--- config.mk ---
export PLATFORM = asap7
export DESIGN_NAME = banco_de_registradores_param_flat
export DESIGN_NICKNAME = d
export VERILOG_FILES = /design/src/rtl/banco_pkg.sv /design/src/rtl/banco_de_registradores_param_if.sv /design/src/rtl/pending_scoreboard.sv /design/src/rtl/banco_de_registradores_param.sv /design/src/flat_wrapper.sv
export SDC_FILE = /design/constraint.sdc
export NUM_CORES = 1
export LEC_CHECK = 0
export BUFFER_PORTS_ARGS = -buffer_cell BUFx4_ASAP7_75t_R
export CORE_MARGIN = 1
export CORE_UTILIZATION = 40
export CORNER = BC
export DETAILED_ROUTE_END_ITERATION = 10
export SYNTH_ARGS = -nofsm -noshare
export SYNTH_HDL_FRONTEND = slang
export SYNTH_SLANG_ARGS = --single-unit
--- constraint.sdc ---
# times in ps, capacitances in fF
create_clock -name Clock_in -period 200 [get_ports Clock_in]
set_input_delay 20 -clock Clock_in [delete_from_list [all_inputs] [get_ports Clock_in]]
set_output_delay 20 -clock Clock_in [all_outputs]
set_load 3 [all_outputs]
--- src/rtl/banco_pkg.sv ---
// Package for banco_de_registradores_param.
// Holds the default geometry, the default reset value and the per-port stall helper.
// Optional build macro: REGFILE_BYPASS_EN (used by the top module only).
package banco_pkg;

  localparam int unsigned DefaultDataW = 32;
  localparam int unsigned DefaultAddrW = 4;
  localparam logic [DefaultDataW-1:0] DefaultResetValue = '0;

  // A read port stalls on a registered pending bit unless the write that clears it
  // is being forwarded to this port in the same cycle.
  function automatic logic port_stall(input logic pending, input logic bypass_hit);
    return pending & ~bypass_hit;
  endfunction

endpackage

--- src/rtl/banco_de_registradores_param_if.sv ---
// Decode/writeback bus of the register bank.
// master: the datapath side (drives addresses, requests, write data; samples read results).
// slave:  the register bank.
// Signals: Read_1/Read_2/Signal_read (read request), Data_to_write/Address_to_write/
// Signal_write (writeback), Reserve_addr/Signal_reserve (scoreboard reserve),
// Out_1/Out_2/Out_valid (registered read result), Read_stall (combinational refusal).
interface banco_de_registradores_param_if #(
  parameter int unsigned DATA_W = 32,
  parameter int unsigned ADDR_W = 4
);
  logic [ADDR_W-1:0] Read_1;
  logic [ADDR_W-1:0] Read_2;
  logic              Signal_read;
  logic [DATA_W-1:0] Data_to_write;
  logic [ADDR_W-1:0] Address_to_write;
  logic              Signal_write;
  logic [ADDR_W-1:0] Reserve_addr;
  logic              Signal_reserve;
  logic [DATA_W-1:0] Out_1;
  logic [DATA_W-1:0] Out_2;
  logic              Out_valid;
  logic              Read_stall;

  modport master (
    output Read_1, Read_2, Signal_read, Data_to_write, Address_to_write, Signal_write,
    output Reserve_addr, Signal_reserve,
    input  Out_1, Out_2, Out_valid, Read_stall
  );

  modport slave (
    input  Read_1, Read_2, Signal_read, Data_to_write, Address_to_write, Signal_write,
    input  Reserve_addr, Signal_reserve,
    output Out_1, Out_2, Out_valid, Read_stall
  );
endinterface

--- src/rtl/pending_scoreboard.sv ---
// Pending-write scoreboard: one bit per register, set by a reserve, cleared by a write.
// Ports: clk, rst (sync, active high), reserve_en/reserve_addr, clear_en/clear_addr,
// lookup_addr_1/lookup_addr_2 -> pending_1/pending_2 (combinational, registered bits only).
// When ZERO_REG is set, register 0 can never become pending.
module pending_scoreboard #(
  parameter int unsigned ADDR_W   = 4,
  parameter bit          ZERO_REG = 1'b0
) (
  input  logic              clk,
  input  logic              rst,
  input  logic              reserve_en,
  input  logic [ADDR_W-1:0] reserve_addr,
  input  logic              clear_en,
  input  logic [ADDR_W-1:0] clear_addr,
  input  logic [ADDR_W-1:0] lookup_addr_1,
  input  logic [ADDR_W-1:0] lookup_addr_2,
  output logic              pending_1,
  output logic              pending_2
);

  localparam int unsigned Depth = 2 ** ADDR_W;

  logic [Depth-1:0] pending_q, pending_d;

  always_comb begin
    pending_d = pending_q;
    if (clear_en) pending_d[clear_addr] = 1'b0;
    // Reserve applied last: a same-cycle write lands but a new write is still outstanding.
    if (reserve_en) pending_d[reserve_addr] = 1'b1;
    if (ZERO_REG) pending_d[0] = 1'b0;
  end

  always_ff @(posedge clk) begin
    if (rst) pending_q <= '0;
    else     pending_q <= pending_d;
  end

  assign pending_1 = pending_q[lookup_addr_1] & ~(ZERO_REG && (lookup_addr_1 == '0));
  assign pending_2 = pending_q[lookup_addr_2] & ~(ZERO_REG && (lookup_addr_2 == '0));

endmodule

--- src/rtl/banco_de_registradores_param.sv ---
// Parametrised register bank: 2**ADDR_W words of DATA_W bits, two registered read ports,
// one write port, and a pending-write scoreboard that stalls reads of reserved registers.
// Ports: Clock_in, Signal_reset (sync, active high), bus (slave modport of
// banco_de_registradores_param_if).
// Optional build macro: REGFILE_BYPASS_EN forwards same-cycle write data to matching
// read ports and lets such a read through the stall check.
module banco_de_registradores_param
  import banco_pkg::*;
#(
  parameter int unsigned        DATA_W      = DefaultDataW,
  parameter int unsigned        ADDR_W      = DefaultAddrW,
  parameter logic [DATA_W-1:0]  RESET_VALUE = DATA_W'(DefaultResetValue),
  parameter bit                 ZERO_REG    = 1'b0
) (
  input  logic                             Clock_in,
  input  logic                             Signal_reset,
  banco_de_registradores_param_if.slave    bus
);

  localparam int unsigned Depth = 2 ** ADDR_W;

  logic [DATA_W-1:0] mem_q [Depth];
  logic [DATA_W-1:0] out_1_q, out_2_q;
  logic              out_valid_q;

  logic pending_1, pending_2;
  logic hit_1, hit_2;
  logic stall_1, stall_2;
  logic accept;
  logic write_ok;
  logic [DATA_W-1:0] rd_1, rd_2;

  // Writes to a hardwired zero register are dropped.
  assign write_ok = bus.Signal_write & ~(ZERO_REG && (bus.Address_to_write == '0));

  pending_scoreboard #(
    .ADDR_W   (ADDR_W),
    .ZERO_REG (ZERO_REG)
  ) u_scoreboard (
    .clk           (Clock_in),
    .rst           (Signal_reset),
    .reserve_en    (bus.Signal_reserve),
    .reserve_addr  (bus.Reserve_addr),
    .clear_en      (bus.Signal_write),
    .clear_addr    (bus.Address_to_write),
    .lookup_addr_1 (bus.Read_1),
    .lookup_addr_2 (bus.Read_2),
    .pending_1     (pending_1),
    .pending_2     (pending_2)
  );

`ifdef REGFILE_BYPASS_EN
  assign hit_1 = write_ok && (bus.Address_to_write == bus.Read_1);
  assign hit_2 = write_ok && (bus.Address_to_write == bus.Read_2);
`else
  assign hit_1 = 1'b0;
  assign hit_2 = 1'b0;
`endif

  assign stall_1        = port_stall(pending_1, hit_1);
  assign stall_2        = port_stall(pending_2, hit_2);
  assign bus.Read_stall = bus.Signal_read & (stall_1 | stall_2);
  assign accept         = bus.Signal_read & ~bus.Read_stall;

  assign rd_1 = hit_1 ? bus.Data_to_write : mem_q[bus.Read_1];
  assign rd_2 = hit_2 ? bus.Data_to_write : mem_q[bus.Read_2];

  always_ff @(posedge Clock_in) begin
    if (Signal_reset) begin
      for (int unsigned i = 0; i < Depth; i++) begin
        mem_q[i] <= (ZERO_REG && (i == 0)) ? '0 : RESET_VALUE;
      end
      out_1_q     <= '0;
      out_2_q     <= '0;
      out_valid_q <= 1'b0;
    end else begin
      if (write_ok) mem_q[bus.Address_to_write] <= bus.Data_to_write;
      if (accept) begin
        out_1_q <= rd_1;
        out_2_q <= rd_2;
      end
      out_valid_q <= accept;
    end
  end

  assign bus.Out_1     = out_1_q;
  assign bus.Out_2     = out_2_q;
  assign bus.Out_valid = out_valid_q;

endmodule

--- src/flat_wrapper.sv ---
// flat-port wrapper written by rule: the top's interface ports become plain ports
module banco_de_registradores_param_flat import banco_pkg::*;
#(
  parameter int unsigned        DATA_W      = DefaultDataW,
  parameter int unsigned        ADDR_W      = DefaultAddrW,
  parameter logic [DATA_W-1:0]  RESET_VALUE = DATA_W'(DefaultResetValue),
  parameter bit                 ZERO_REG    = 1'b0
)
  (Clock_in, Signal_reset, bus_Read_1, bus_Read_2, bus_Signal_read, bus_Data_to_write, bus_Address_to_write, bus_Signal_write, bus_Reserve_addr, bus_Signal_reserve, bus_Out_1, bus_Out_2, bus_Out_valid, bus_Read_stall);
  banco_de_registradores_param_if #(.DATA_W(DATA_W), .ADDR_W(ADDR_W)) bus_i ();
  input  logic Clock_in;
  input  logic Signal_reset;
  input wire logic [$bits(bus_i.Read_1)-1:0] bus_Read_1;
  input wire logic [$bits(bus_i.Read_2)-1:0] bus_Read_2;
  input wire logic [$bits(bus_i.Signal_read)-1:0] bus_Signal_read;
  input wire logic [$bits(bus_i.Data_to_write)-1:0] bus_Data_to_write;
  input wire logic [$bits(bus_i.Address_to_write)-1:0] bus_Address_to_write;
  input wire logic [$bits(bus_i.Signal_write)-1:0] bus_Signal_write;
  input wire logic [$bits(bus_i.Reserve_addr)-1:0] bus_Reserve_addr;
  input wire logic [$bits(bus_i.Signal_reserve)-1:0] bus_Signal_reserve;
  output wire logic [$bits(bus_i.Out_1)-1:0] bus_Out_1;
  output wire logic [$bits(bus_i.Out_2)-1:0] bus_Out_2;
  output wire logic [$bits(bus_i.Out_valid)-1:0] bus_Out_valid;
  output wire logic [$bits(bus_i.Read_stall)-1:0] bus_Read_stall;
  assign bus_i.Read_1 = bus_Read_1;
  assign bus_i.Read_2 = bus_Read_2;
  assign bus_i.Signal_read = bus_Signal_read;
  assign bus_i.Data_to_write = bus_Data_to_write;
  assign bus_i.Address_to_write = bus_Address_to_write;
  assign bus_i.Signal_write = bus_Signal_write;
  assign bus_i.Reserve_addr = bus_Reserve_addr;
  assign bus_i.Signal_reserve = bus_Signal_reserve;
  assign bus_Out_1 = bus_i.Out_1;
  assign bus_Out_2 = bus_i.Out_2;
  assign bus_Out_valid = bus_i.Out_valid;
  assign bus_Read_stall = bus_i.Read_stall;
  banco_de_registradores_param #(.DATA_W(DATA_W), .ADDR_W(ADDR_W), .RESET_VALUE(RESET_VALUE), .ZERO_REG(ZERO_REG)) u_core (.Clock_in(Clock_in), .Signal_reset(Signal_reset), .bus(bus_i));
endmodule
; ---- Yosys cells after proc, flatten, opt, wreduce, memory -nomap -nowiden
; Memories as Yosys holds them, arrays and structs flattened. A register that Yosys moved wholly into a read port is not among the register bits.
; Index checks and enable logic that the tools add are counted.
[classes]
magnitude_cmp = 6
reduce_logical = 3
n_mux = 18
bitwise = 7
[ops]
columns = op, count
row1 = two-way mux 16 bit, 2
row2 = two-way mux 32 bit, 1
row3 = OR reduction 32 bit, 1
row4 = < comparator 4 x 5 -> 1 bit (second input constant), 4
row5 = bitwise AND 16 bit, 1
row6 = NOT 16 bit, 1
row7 = OR 16 bit, 1
row8 = two-way mux 1 bit, 10
row9 = binary-select mux 1 bit (select 4 bit), 2
row10 = demux 1 bit (select 4 bit), 2
row11 = >= comparator 4 x 1 -> 1 bit (second input constant), 2
row12 = two-way mux 4 bit, 1
row13 = bitwise AND 1 bit, 2
row14 = logical AND 1 bit, 2
row15 = NOT 1 bit, 1
row16 = OR 1 bit, 1
[word_totals]
wordCells = 37
n_memories = 1
inputBits = 53
ramBits = 512
regBits = 17
out_inout_bits = 66
[mem_list]
columns = memory, depth, width, read_ports, rd_ports_with_merged_regs, write_ports, line_no
row1 = u_core.mem_q, 16, 32, 2, 2, 16, banco_de_registradores_param.sv:22  ; logic [DATA_W-1:0] mem_q [Depth];

; ---- Longest topological paths before layout
; Gate-level depths: netlist (run 1).
[logic_depth]
word_depth = 9
ltp_mapped = 10
depth_no_buf = 6

; ---- Hierarchy
; Synthesis (run 1) repeated with hierarchy kept, for this count alone.
[unflattened]
cells_unflattened = 3850
area_unflattened_um2 = 489.684
[modules_own_cells]
columns = module, instances, cells_each, area_each_um2, seq_area_each_um2
row1 = banco_de_registradores_param, 1, 3701, 472.654, 168.253
row2 = pending_scoreboard, 1, 149, 17.029, 4.666

; ---- Least setup slack after synthesis (run 1)
; Ideal clock, no wire load.
[synth_path]
kind = register to output
startpoint = reg u_core.u_scoreboard.pending_q[9]
endpoint = out bus_Read_stall
path_stages_with_launch = 8
t_arrival_ps = 187.5
slack_ps = -7.5
cell_sequence = DFFHQNx1 NAND2x1 OA211x2 OR4x1 NAND3x2 AND2x4 BUFx3 NOR2x1
[synth_via]
elab_chain_len = 4
word_cells_on_any_way = 6
classes_between = mux: 4 / bitwise: 2
[synth_lines]
columns = element, line_no
row1 = start: declaration, pending_scoreboard.sv:23  ; logic [Depth-1:0] pending_q, pending_d;
row2 = start signal: assignment, pending_scoreboard.sv:35  ; else pending_q <= pending_d;
row3 = "binary-select mux 1 bit (select 4 bit), on equally long branches", "pending_scoreboard.sv:38, pending_scoreboard.sv:39"
row4 = "two-way mux 1 bit, on equally long branches", "pending_scoreboard.sv:38, pending_scoreboard.sv:39"
row5 = OR 1 bit (*), banco_de_registradores_param.sv:62  ; assign bus.Read_stall = bus.Signal_read & (stall_1 | stall_2);
row6 = bitwise AND 1 bit (*), banco_de_registradores_param.sv:62
row7 = end: declaration, flat_wrapper.sv:24  ; output wire logic [$bits(bus_i.Read_stall)-1:0] bus_Read_stall;
; Mark *: on every way between the ends. The rest lies on a longest branch, timed or not. The select of a mux whose other input is x is not followed.

; ---- Final worst setup path (run 1)
[layout_path]
startpoint = reg u_core.u_scoreboard.pending_q[3]
endpoint = out bus_Read_stall
; Same word-level chain as after synthesis.

==> summary.md, run 1 <==
| Metric | Value |
|---|---|
| Proportion of synthesized chip area in sequential cells | 0.382 |
| Gate Count Post-Synth | 3,566 |
| Post-detailed-placement cell area | roughly 480 sq um |
| Maximum operating frequency | ~3700 MHz |
| Synthesized cell area | between 400 and 500 sq um |
| Global routing usage on M3 | 0.263 |
| Least-Margin Pin Slew | approximately 110 ps |
| Hold violation total from the final report | 0 |
| Count of routing violations after the opening detailed-route iteration | ~1,300 |
| Global-route wire length before repair | 20.3 mm |
| Min-Delay Path Class | input port to flop |
| M4 Usage GRT | 0.0342 |
| Most used flip-flop cell after synthesis | DFFHQNx1 |
| Series of cell instances along the critical path | NAND2x1, OA211x2, OR4x1, NAND3x2, AND2x4, NOR2x2, BUFx6f |
| Net count after synthesis | approximately 3,600 |
| Worst path top cell family by delay | simple AND/OR/NAND/NOR gates |
| Slack of the critical path | -69.3 ps |
| Detail-routed net length per standard cell | between 3 and 4 um |
| Die area | between 0.001 and 0.0015 sq mm |
| HPWL after detailed placement | 9.24 mm |
| Most congested layer reported by global routing | M2 |
| Shortest period the worst path allows | approximately 270 ps |
| Slew margin rel. | 0.660 |
| Worst-path fanout max | 3 |
| Total instance count after detailed placement | roughly 3,900 |
| Area of all placed cells without fillers | a little over 500 sq um |
| Library cell contributing the largest single delay on the critical path | DFFHQNx1 |
| Net count of the finished layout | 3,836 |
| Port Buffer Count | around 120 |
| Setup CP Type | flop to output port |
| Period utilisation layout | 1.35 |
| Clock tree from TritonCTS | done |
| Final design utilization | 0.451 |
| Worst slack at placement | -35.6 ps |
| Starting Density | 0.402 |
| Largest net degree at the start of global routing | slightly below 50 |
| Final count of negative-setup-slack endpoints | 66 |
| Total wire length | 14.6 mm |
| Setup crit end kind | output port |
| Vias in the first global route | just over 30,000 |
| TritonCTS Sinks | slightly below 600 |
| Fraction of synthesis flops using an asynchronous set or reset pin | 0 |
| Power Density | around 20,000 mW/mm^2 |
| Peak supply drop | 9.87 mV |
| Slowest cell delay on critical path | 45 ps |
| Startpoint kind of the worst setup timing path | flop |
| Routed vias/inst | 9.13 |
| Global routing M2 resource utilization | 0.329 |
| Ratio of cells with drive above 1 in the final layout | 0.348 |
| Number of ports placed on the die boundary | around 120 |
| #FFs+latches synth | between 500 and 600 |
| Number of search-and-repair iterations in the first detailed-routing pass | 5 |
| Number of antenna diodes | 0 |
| Routed length on M2 | roughly 5.5 mm |
| Number of buffers created by CTS | 35 |
| Outcome | finished with violations |
| Count of pins over their slew limit | 0 |
| Clk pin slew, worst setup/hold paths | 17 ps |
| Final Instance Count excl. Fillers | approximately 4,100 |
| Via total after detailed routing | ~38,000 |
| Global router's overall resource usage | 0.133 |
| Synthesis-to-finish area growth | 12.0% |
| Chip height | 35.6 um |
| Sum of M3 wire segment lengths after detailed routing | 6.87 mm |
| Buffers and inverters on the worst path | 1 |
| Arrival time at the worst endpoint | roughly 250 ps |
| Violated checks | negative setup slack |
| Residual DRC count | 0 |
| Remaining Overflow, GRT | 0 |
| Setup repair after global routing missed its margin | true |
| Antenna violation net count after detailed routing | 0 |
| Worst Skew | 8.07 ps |
| Clk buf depth | 3 |
| Clock latency reported for the late side of the worst-skew pair | 76 ps |
| Total core area | 0.00112 sq mm |
| H-tree levels | 2 |
| Yosys warnings | 1 |
| Number of distinct library cell variants in the gate-level netlist after synthesis | 28 |
| Number of standard-cell rows in the floorplan | 124 |
| Max-capacitance violation count | 0 |
| Total Power | around 10 mW |
| Clock root buffer | BUFx8 |
| Mean area per synthesized cell | between 0.1 and 0.15 sq um |
| Req. time, crit path | 180 ps |
| WL M4 | just under 2 mm |
| Weighted congestion at the end of routability-driven global placement | slightly below 0.6 |
| Static power due to leakage | between 300 and 400 nW |
| Chip width | about 36 um |
## routing by layer
metal / share of wire / vias to the layer above
M7: 0.000068 / -
M3: 0.47 / 3122
M5: 0.018 / 3
M6: 0.00055 / 2
M4: 0.13 / 241
M1: - / 13200
M2: 0.38 / 21000
## flip-flops by register name, summed over array words and instances, names as in the netlist
| register | cells |
|---|---|
| u_core.mem_q | 512 |
| u_core.bus.Out_1 | 32 |
| u_core.bus.Out_2 | 32 |
| u_core.u_scoreboard.pending_q | 16 |
| u_core.bus.Out_valid | 1 |
## stage by stage
stage,hold WS [ps],setup TNS (ps)
final,4.46,-2845
after floorplan,22.6,-93.5
after detailed placement,42.2,-1952
after global routing,1.46,-3187
after global placement,42.4,-1915
after CTS,0.0962,-2777
## repair_timing
| action | in CTS | in global routing |
|---|---|---|
| resized for setup | 31 | 19 |
| setup buffers | 9 | 7 |
| cloned | 5 | 2 |
| hold buffers | 149 | 0 |
| setup endpoints to repair | 66 | 66 |
| endpoints found under the hold margin | 542 | 0 |
| pin swaps | 13 | 24 |
## layout make-up
cell class / count / area [sq um]
fillers: 5667 / 618
multi-input cells: 1983 / 224
flip-flops and latches: 593 / 173
repair buffers: 561 / 58.4
inverters: 609 / 26.7
clock buffers: 59 / 14.6
well taps: 311 / 9.07
clock inverters: 3 / 0.744
## logic make-up (layout without fill, tap and decap cells)
group	Yosys count	after routing	synth area share
compound gates	1300	1300	0.361
buf+inv	991	1232	0.123
simple gates	682	683	0.134
flops	593	593	0.382
## layout by cell type, fill, tap and decap left out, types with 5 or more instances in the layout
cell type / Yosys / layout
AND4x1: 32 / 32
BUFx3: 4 / 149
BUFx6f: 8 / 139
BUFx2: 367 / 157
BUFx8: 0 / 5
AOI221x1: 34 / 34
AO21x2: 29 / 29
NOR2x1: 44 / 43
AOI21x1: 48 / 48
DFFHQNx1: 593 / 593
OA211x2: 524 / 524
OR3x1: 10 / 10
BUFx4f: 0 / 8
NAND2x1: 531 / 531
AO32x1: 128 / 128
OA33x2: 129 / 129
BUFx12: 0 / 7
INVx1: 609 / 606
AND3x1: 48 / 48
AO22x1: 384 / 384
BUFx4: 0 / 115
AO21x1: 15 / 15
OAI22x1: 8 / 8
BUFx16f: 0 / 32
AND2x2: 9 / 9
## final timing paths
path,start,endpoint,slack (ps),cells past startpoint
worst min register to register,u_core.bus.Out_1[14]$_SDFFE_PP0P_,u_core.bus.Out_1[14]$_SDFFE_PP0P_,42,1
worst max register to register,u_core.u_scoreboard.pending_q[3]$_SDFF_PP0_,u_core.bus.Out_1[1]$_SDFFE_PP0P_,-54,10
worst min-delay path,bus_Data_to_write[20],u_core.mem_q[10][20]$_SDFFCE_PN0P_,4,4
worst max-delay path,u_core.u_scoreboard.pending_q[3]$_SDFF_PP0_,bus_Read_stall,-69,7
## synthesized netlist by cell type, drive strengths merged (3+ instances only)
master  number  area [sq um]
AO22       384          50.4
OAI22        8          1.17
NAND2      531          46.5
AOI221      34          6.94
AND4        32          3.27
NOR2        44          3.85
OR2          3         0.262
AND3        48          4.20
AND2        10         0.933
OR3         10         0.875
INV        609          26.6
AO32       128          14.9
AO21        44          4.27
OA33       129          18.8
AOI21       48          5.60
BUF        382          28.9
DFFHQN     593           173
OA211      524          61.1
## tightest hold or removal path, cell delays in order
cell and delay (ps):
BUFx2 10, BUFx4 17, BUFx2 22, AO22x1 19
## report_power, final
group / leakage, nW / switching [mW] / internal, mW
clock: 14.6 / 1.70 / 2.02
sequential: 97.6 / 0.0755 / 4.61
combinational: 210 / 0.971 / 0.822
Note: power is estimated with default switching activity, not from simulation.
==> run 2: changes to the inputs <==
--- a/config.mk
+++ b/config.mk
@@ -6,10 +6,12 @@
 export NUM_CORES = 1
 export LEC_CHECK = 0
 export BUFFER_PORTS_ARGS = -buffer_cell BUFx4_ASAP7_75t_R
+export CAP_MARGIN = 20
 export CORE_MARGIN = 1
-export CORE_UTILIZATION = 40
+export CORE_UTILIZATION = 45
 export CORNER = BC
 export DETAILED_ROUTE_END_ITERATION = 10
+export PLACE_DENSITY = 0.66
 export SYNTH_ARGS = -nofsm -noshare
 export SYNTH_HDL_FRONTEND = slang
 export SYNTH_SLANG_ARGS = --single-unit
==> summary.md, run 2 (synthesized netlist as in run 1, its figures left out) <==
| Metric | Value |
|---|---|
| Post-detailed-placement cell area | 478 sq um (+0.16%) |
| Min-Delay Path Class | input port to flop |
| Number of search-and-repair iterations in the first detailed-routing pass | 5 (unchanged) |
| Area of the multi-input gates | 224 sq um (about the same) |
| Sum of M3 wire segment lengths after detailed routing | 6.60 mm (-4.0%) |
| Hold violation total from the final report | 0 (unchanged) |
| Total instance count after detailed placement | 3,886 (-0.10%) |
| Worst Skew | 8.76 ps (+0.688 ps) |
| Clk buf depth | 3 (unchanged) |
| Max-capacitance violation count | 0 (unchanged) |
| Static power due to leakage | 325 nW (+0.91%) |
| Number of ports placed on the die boundary | 119 (unchanged) |
| Top library cells by usage in the layout, fill and taps aside | INVx1 (606), DFFHQNx1 (593), NAND2x1 (531), OA211x2 (524), AO22x1 (384) |
| Clock latency reported for the late side of the worst-skew pair | 76 ps (about the same) |
| Final count of negative-setup-slack endpoints | 66 (unchanged) |
| Number of buffers created by CTS | 34 (-2.9%) |
| Synthesis-to-finish area growth | 12.4% |
| Worst-path fanout max | 2 (-1) |
| Clock root buffer | BUFx8 |
| HPWL after detailed placement | 8.91 mm (-3.6%) |
| Routed length on M2 | 5.02 mm (-9.2%) |
| TritonCTS Sinks | 593 (unchanged) |
| Setup CP Type | flop to output port |
| Setup TNS | -2660 ps (+185 ps) |
| Starting Density | 0.452 (+0.0503) |
| Total Power | 10.3 mW (+0.66%) |
| Slack of the critical path | -69.9 ps (-0.511 ps) |
| WHS | 4.11 ps (-0.354 ps) |
| Power Density | 20,200 mW/mm^2 (+0.27%) |
| WL M4 | 2.13 mm (+8.3%) |
| Ratio of cells with drive above 1 in the final layout | 0.351 (+0.00291) |
| Setup repair after global routing missed its margin | true |
| Total wire length | 14.1 mm (-3.6%) |
| Via total after detailed routing | 37,300 (-0.66%) |
| Violated checks | negative setup slack |
| Antenna violation net count after detailed routing | 0 (unchanged) |
| Period utilisation layout | 1.35 (+0.00256) |
| Clk pin slew, worst setup/hold paths | 17 ps (about the same) |
| Maximum operating frequency | 3710 MHz (-0.19%) |
| Weighted congestion at the end of routability-driven global placement | 0.610 (+2.7%) |
| FF/Latch Area | 173 sq um (unchanged) |
| Number of standard-cell rows in the floorplan | 117 (-5.6%) |
| Clock tree from TritonCTS | done |
| Final design utilization | 0.509 (+0.0583) |
| Number of antenna diodes | 0 (unchanged) |
| Chip height | 33.7 um (-5.4%) |
| Series of cell instances along the critical path | NAND2x1, OA211x2, OR4x1, NAND3x2, AND2x6, NOR2x2, BUFx6f |
| Slowest cell delay on critical path | 42 ps (-2 ps) |
| Residual DRC count | 0 (unchanged) |
| Remaining Overflow, GRT | 0 (unchanged) |
| Worst slack at placement | -35.8 ps (-0.242 ps) |
| Library cell contributing the largest single delay on the critical path | DFFHQNx1 |
| Most common cell after layout, fill and taps aside | INVx1 |
| Global-route wire length before repair | 19.7 mm (-2.8%) |
| Vias in the first global route | 30,800 (+0.65%) |
| Detail-routed net length per standard cell | 3.43 um (-3.5%) |
| Outcome | finished with violations |
| Least-Margin Pin Slew | 123 ps (+13.6 ps) |
| Area of all placed cells without fillers | 509 sq um (+0.39%) |
| Setup crit end kind | output port |
| Port Buffer Count | 118 (unchanged) |
| Routed vias/inst | 9.08 (-0.57%) |
| Global router's overall resource usage | 0.141 (+0.00871) |
| Count of routing violations after the opening detailed-route iteration | 1,377 (+3.8%) |
| H-tree levels | 2 (unchanged) |
| Startpoint kind of the worst setup timing path | flop |
| Shortest period the worst path allows | 270 ps (+0.511 ps) |
| Chip width | 33.7 um (-5.4%) |
| Req. time, crit path | 180 ps (about the same) |
| Final Instance Count excl. Fillers | 4,115 (-0.097%) |
| Largest register by flop count | u_core.mem_q |
| Net count of the finished layout | 3,849 (+0.34%) |
| Peak supply drop | 11.6 mV (+17%) |
| Count of pins over their slew limit | 0 (unchanged) |
| Arrival time at the worst endpoint | 250 ps (about the same) |
| Count of fill cells added during filler insertion | 5,081 (-10%) |
| Max FFs per register | 512 (unchanged) |
| Slew margin rel. | 0.617 (-0.0426) |
| Total core area | 1000 sq um (-11%) |
| Largest net degree at the start of global routing | 53 (+8.2%) |
| Die area | 0.00114 sq mm (-11%) |
==> run 2: routing by layer <==
layer	GRT usage	vias up
M4	0.0367	302
M3	0.278	3341
M5	0.0242	6
M6	0	2
M7	0	-
M1	-	13200
M2	0.350	20500
==> run 2: critical path: cells and delay by family, from the launching register on <==
family	cells	cell delay (ps)
AND/OR/NAND/NOR	5	86
flip-flops	1	42
AO/OA/AOI/OAI	1	26
buffers and inverters	1	15
==> run 2: report_power, final <==
group          internal, mW  switching [mW]
Sequential             4.61          0.0772
Combinational         0.840           0.971
Clock                  2.04            1.74
==> run 2: what timing repair did <==
item	4_1_cts	5_1_grt
endpoints found under the setup margin	66	66
setup buffers	14	5
cloned	4	4
hold endpoints to repair	556	0
pin swaps	9	16
resized for setup	12	38
hold buffers	141	0
==> run 2: area by class of cell <==
class | instances | share of cell area
multi-input combinational | 1983 | 0.441
sequential | 593 | 0.340
timing repair buffer | 575 | 0.119
inverter | 609 | 0.0525
clock buffer | 51 | 0.0276
tap | 293 | 0.0168
clock inverter | 11 | 0.00324
==> run 2: worst paths after layout <==
kind,cells after the start,slack [ps],startpoint,endpoint
min reg2reg,1,43,u_core.bus.Out_1[30]$_SDFFE_PP0P_,u_core.bus.Out_1[30]$_SDFFE_PP0P_
max reg2reg,10,-49,u_core.u_scoreboard.pending_q[3]$_SDFF_PP0_,u_core.bus.Out_1[18]$_SDFFE_PP0P_
max,7,-70,u_core.u_scoreboard.pending_q[3]$_SDFF_PP0_,bus_Read_stall
min,4,4,bus_Data_to_write[21],u_core.mem_q[14][21]$_SDFFCE_PN0P_
==> run 3: changes to the inputs <==
--- a/config.mk
+++ b/config.mk
@@ -5,13 +5,13 @@
 export SDC_FILE = /design/constraint.sdc
 export NUM_CORES = 1
 export LEC_CHECK = 0
+export ABC_AREA = 1
 export BUFFER_PORTS_ARGS = -buffer_cell BUFx4_ASAP7_75t_R
-export CAP_MARGIN = 20
 export CORE_MARGIN = 1
 export CORE_UTILIZATION = 45
 export CORNER = BC
 export DETAILED_ROUTE_END_ITERATION = 10
-export PLACE_DENSITY = 0.66
+export PLACE_DENSITY = 0.65
 export SYNTH_ARGS = -nofsm -noshare
 export SYNTH_HDL_FRONTEND = slang
 export SYNTH_SLANG_ARGS = --single-unit
==> summary.md, run 3 <==
| Metric | Value |
|---|---|
| Starting Density | 0.455 (+0.00267) |
| Mean area per synthesized cell | 0.118 sq um (-7.2%) |
| #FFs+latches synth | 593 (unchanged) |
| Max FFs per register | 512 (unchanged) |
| Number of standard-cell rows in the floorplan | 125 (+6.8%) |
| Clk buf depth | 3 (unchanged) |
| Count of pins over their slew limit | 0 (unchanged) |
| Maximum operating frequency | 3730 MHz (+0.71%) |
| Worst Hold Depth | 4 (unchanged) |
| Final Instance Count excl. Fillers | 4,989 (+21%) |
| Violated checks | negative setup slack |
| Fraction of post-synthesis cell area in the top cell type by area | 0.331 (-0.0514) |
| Power Density | 16,800 mW/mm^2 (-17%) |
| Top library cells by usage in the layout, fill and taps aside | NAND2x1 (1,108), INVx1 (605), DFFHQNx1 (593), AO21x1 (514), AO22x1 (513) |
| Number of ports placed on the die boundary | 119 (unchanged) |
| Total wire length | 15.2 mm (+7.6%) |
| Post-detailed-placement cell area | 547 sq um (+14%) |
| Routed vias/inst | 8.17 (-10%) |
| Net count of the finished layout | 4,703 (+22%) |
| Total Power | 9.65 mW (-6.0%) |
| TritonCTS Sinks | 593 (unchanged) |
| Slowest cell delay on critical path | 41 ps (about the same) |
| Fraction of synthesis flops using an asynchronous set or reset pin | 0 (unchanged) |
| Synthesis-to-finish area growth | 10.2% |
| Clk pin slew, worst setup/hold paths | 15 ps (-2 ps) |
| Vias in the first global route | 35,000 (+14%) |
| Shortest period the worst path allows | 268 ps (-1.90 ps) |
| Most used flip-flop cell after synthesis | DFFHQNx1 |
| Yosys warnings | 1 (unchanged) |
| Least-Margin Pin Slew | 142 ps (+19.5 ps) |
| Final count of negative-setup-slack endpoints | 66 (unchanged) |
| Clock latency reported for the late side of the worst-skew pair | 76 ps (about the same) |
| Area of all placed cells without fillers | 576 sq um (+13%) |
| Largest register by flop count | u_core.mem_q |
| Biggest area consumer among synthesized cells | DFFHQNx1 |
| Count leader, synth | NAND2x1 |
| WHS | 8.61 ps (+4.51 ps) |
| Setup CP Type | flop to output port |
| Chip width | 36.1 um (+7.0%) |
| Global router's overall resource usage | 0.136 (-0.00496) |
| Max-capacitance violation count | 0 (unchanged) |
| Arrival time at the worst endpoint | 248 ps (-2 ps) |
| HPWL after detailed placement | 9.99 mm (+12%) |
| Outcome | finished with violations |
| Residual DRC count | 0 (unchanged) |
| Hold violation total from the final report | 0 (unchanged) |
| Number of distinct library cell variants in the gate-level netlist after synthesis | 21 (-25%) |
| Count of routing violations after the opening detailed-route iteration | 709 (-49%) |
| Final design utilization | 0.502 (-0.00710) |
| Setup repair after global routing missed its margin | true |
| Number of buffers created by CTS | 35 (+2.9%) |
| Die area | 0.00130 sq mm (+15%) |
| Net count after synthesis | 4,494 (+24%) |
| Ratio of cells with drive above 1 in the final layout | 0.142 (-0.208) |
| Port Buffer Count | 118 (unchanged) |
| Clock root buffer | BUFx8 |
| Proportion of synthesized chip area in sequential cells | 0.331 (-0.0514) |
| Antenna violation net count after detailed routing | 0 (unchanged) |
| Setup crit end kind | output port |
| Series of cell instances along the critical path | BUFx3, NOR2x1, OAI21x1, AOI21x1, NAND2x1, NAND2x1, NOR2x2, BUFx6f, NOR2x2, BUFx6f |
| Period utilisation layout | 1.34 (-0.00950) |
| Weighted congestion at the end of routability-driven global placement | 0.598 (-2.0%) |
| Remaining Overflow, GRT | 0 (unchanged) |
| Gate Count Post-Synth | 4,441 (+25%) |
| Leading post-synthesis cells by cell area | DFFHQNx1 (33%), NAND2x1 (19%), AO22x1 (13%), AO21x1 (8.6%), AOI21x1 (7.7%) |
| Count of fill cells added during filler insertion | 6,021 (+19%) |
| Via total after detailed routing | 40,800 (+9.1%) |
| Most common cell after layout, fill and taps aside | NAND2x1 |
| Slew margin rel. | 0.556 (-0.0610) |
| Min-Delay Path Class | input port to flop |
| Worst-path fanout max | 2 (unchanged) |
| Chip height | 36.1 um (+7.0%) |
| Detail-routed net length per standard cell | 3.04 um (-11%) |
| Clock tree from TritonCTS | done |
| Req. time, crit path | 180 ps (about the same) |
| Largest net degree at the start of global routing | 34 (-36%) |
| Most common library cells after synthesis | NAND2x1 (1,108), INVx1 (614), DFFHQNx1 (593) |
| Worst Skew | 7.73 ps (-1.03 ps) |
| Synthesized cell area | 523 sq um (+16%) |
| H-tree levels | 2 (unchanged) |
| Static power due to leakage | 381 nW (+17%) |
| Startpoint kind of the worst setup timing path | flop |
| Global-route wire length before repair | 21.8 mm (+11%) |
| Total core area | 0.00115 sq mm (+15%) |
| Peak supply drop | 8.70 mV (-25%) |
| Number of search-and-repair iterations in the first detailed-routing pass | 6 (+1) |
| Total instance count after detailed placement | 4,766 (+23%) |
| Number of antenna diodes | 0 (unchanged) |
| Depth of the most critical reg-to-reg path | 13 (+3) |
| Library cell contributing the largest single delay on the critical path | DFFHQNx1 |
| Slack of the critical path | -68.0 ps (+1.90 ps) |
run 3: cell types whose count changed after synthesis, moves of 40 or more:
cell	change
NAND2x1	+577
OA211x2	-524
AO21x1	+499
AOI21x1	+295
OAI21x1	+203
AO22x1	+129
OA33x2	-129
AO32x1	-113
NAND3x1	+63
BUFx2	-40
run 3: worst max-delay path: cells and delay by family (launching register included):
kind,cells,cell delay [ps]
compound gates,2,21
buf+inv,3,47
flops,1,41
simple gates,5,56
run 3: area by class of cell:
class / instances / area, sq um / share of cell area
clock buffer: 57 / 14.1 / 0.0246
clock inverter: 6 / 0.467 / 0.000810
multi-input combinational: 2842 / 293 / 0.509
inverter: 618 / 27.4 / 0.0476
timing repair buffer: 560 / 59.0 / 0.102
tap: 313 / 9.13 / 0.0158
sequential: 593 / 173 / 0.300
run 3: per-layer routing:
metal / track usage / up-vias / routed length (um)
M7: 0 / - / 0
M6: 0 / 0 / 0
M5: 0.0192 / 0 / 284
M4: 0.0272 / 219 / 1800
M3: 0.286 / 2774 / 7520
M2: 0.328 / 22800 / 5580
M1: - / 15000 / -
run 3: worst paths after layout:
path | slack [ps] | from | end
setup / recovery | -68 | u_core.u_scoreboard.pending_q[6]$_SDFF_PP0_ | bus_Read_stall
hold / removal | 9 | bus_Data_to_write[21] | u_core.mem_q[2][21]$_SDFFCE_PN0P_
setup reg to reg | -42 | u_core.u_scoreboard.pending_q[6]$_SDFF_PP0_ | u_core.bus.Out_1[18]$_SDFFE_PP0P_
hold reg to reg | 44 | u_core.bus.Out_2[0]$_SDFFE_PP0P_ | u_core.bus.Out_2[0]$_SDFFE_PP0P_
run 3: power breakdown:
part           total [mW]  switching (mW)  internal (mW)
Clock                3.66            1.69           1.97
Combinational        1.42           0.963          0.461
Sequential           4.57          0.0173           4.55
Total                9.65            2.67           6.98
run 3: metrics by stage:
step | setup TNS [ps] | setup WS (ps)
floorplan | -0.234 | -0.234
global placement | -976 | -21.7
detailed placement | -986 | -21.3
CTS | -1136 | -75.1
global route | -2373 | -78.7
finish | -1911 | -68.0
run 3: logic make-up after synthesis:
| family | synth area share |
|---|---|
| flip-flops | 0.331 |
| AND/OR/NAND/NOR | 0.219 |
| AO/OA/AOI/OAI | 0.340 |
| buffers and inverters | 0.110 |
run 3: what timing repair did:
item | in CTS | in global routing
endpoints found under the hold margin | 559 | 0
hold buffers | 150 | 0
pin swaps | 4 | 26
endpoints found under the setup margin | 59 | 66
gates cloned | 0 | 2
setup buffers | 3 | 8
gates resized for setup | 19 | 39
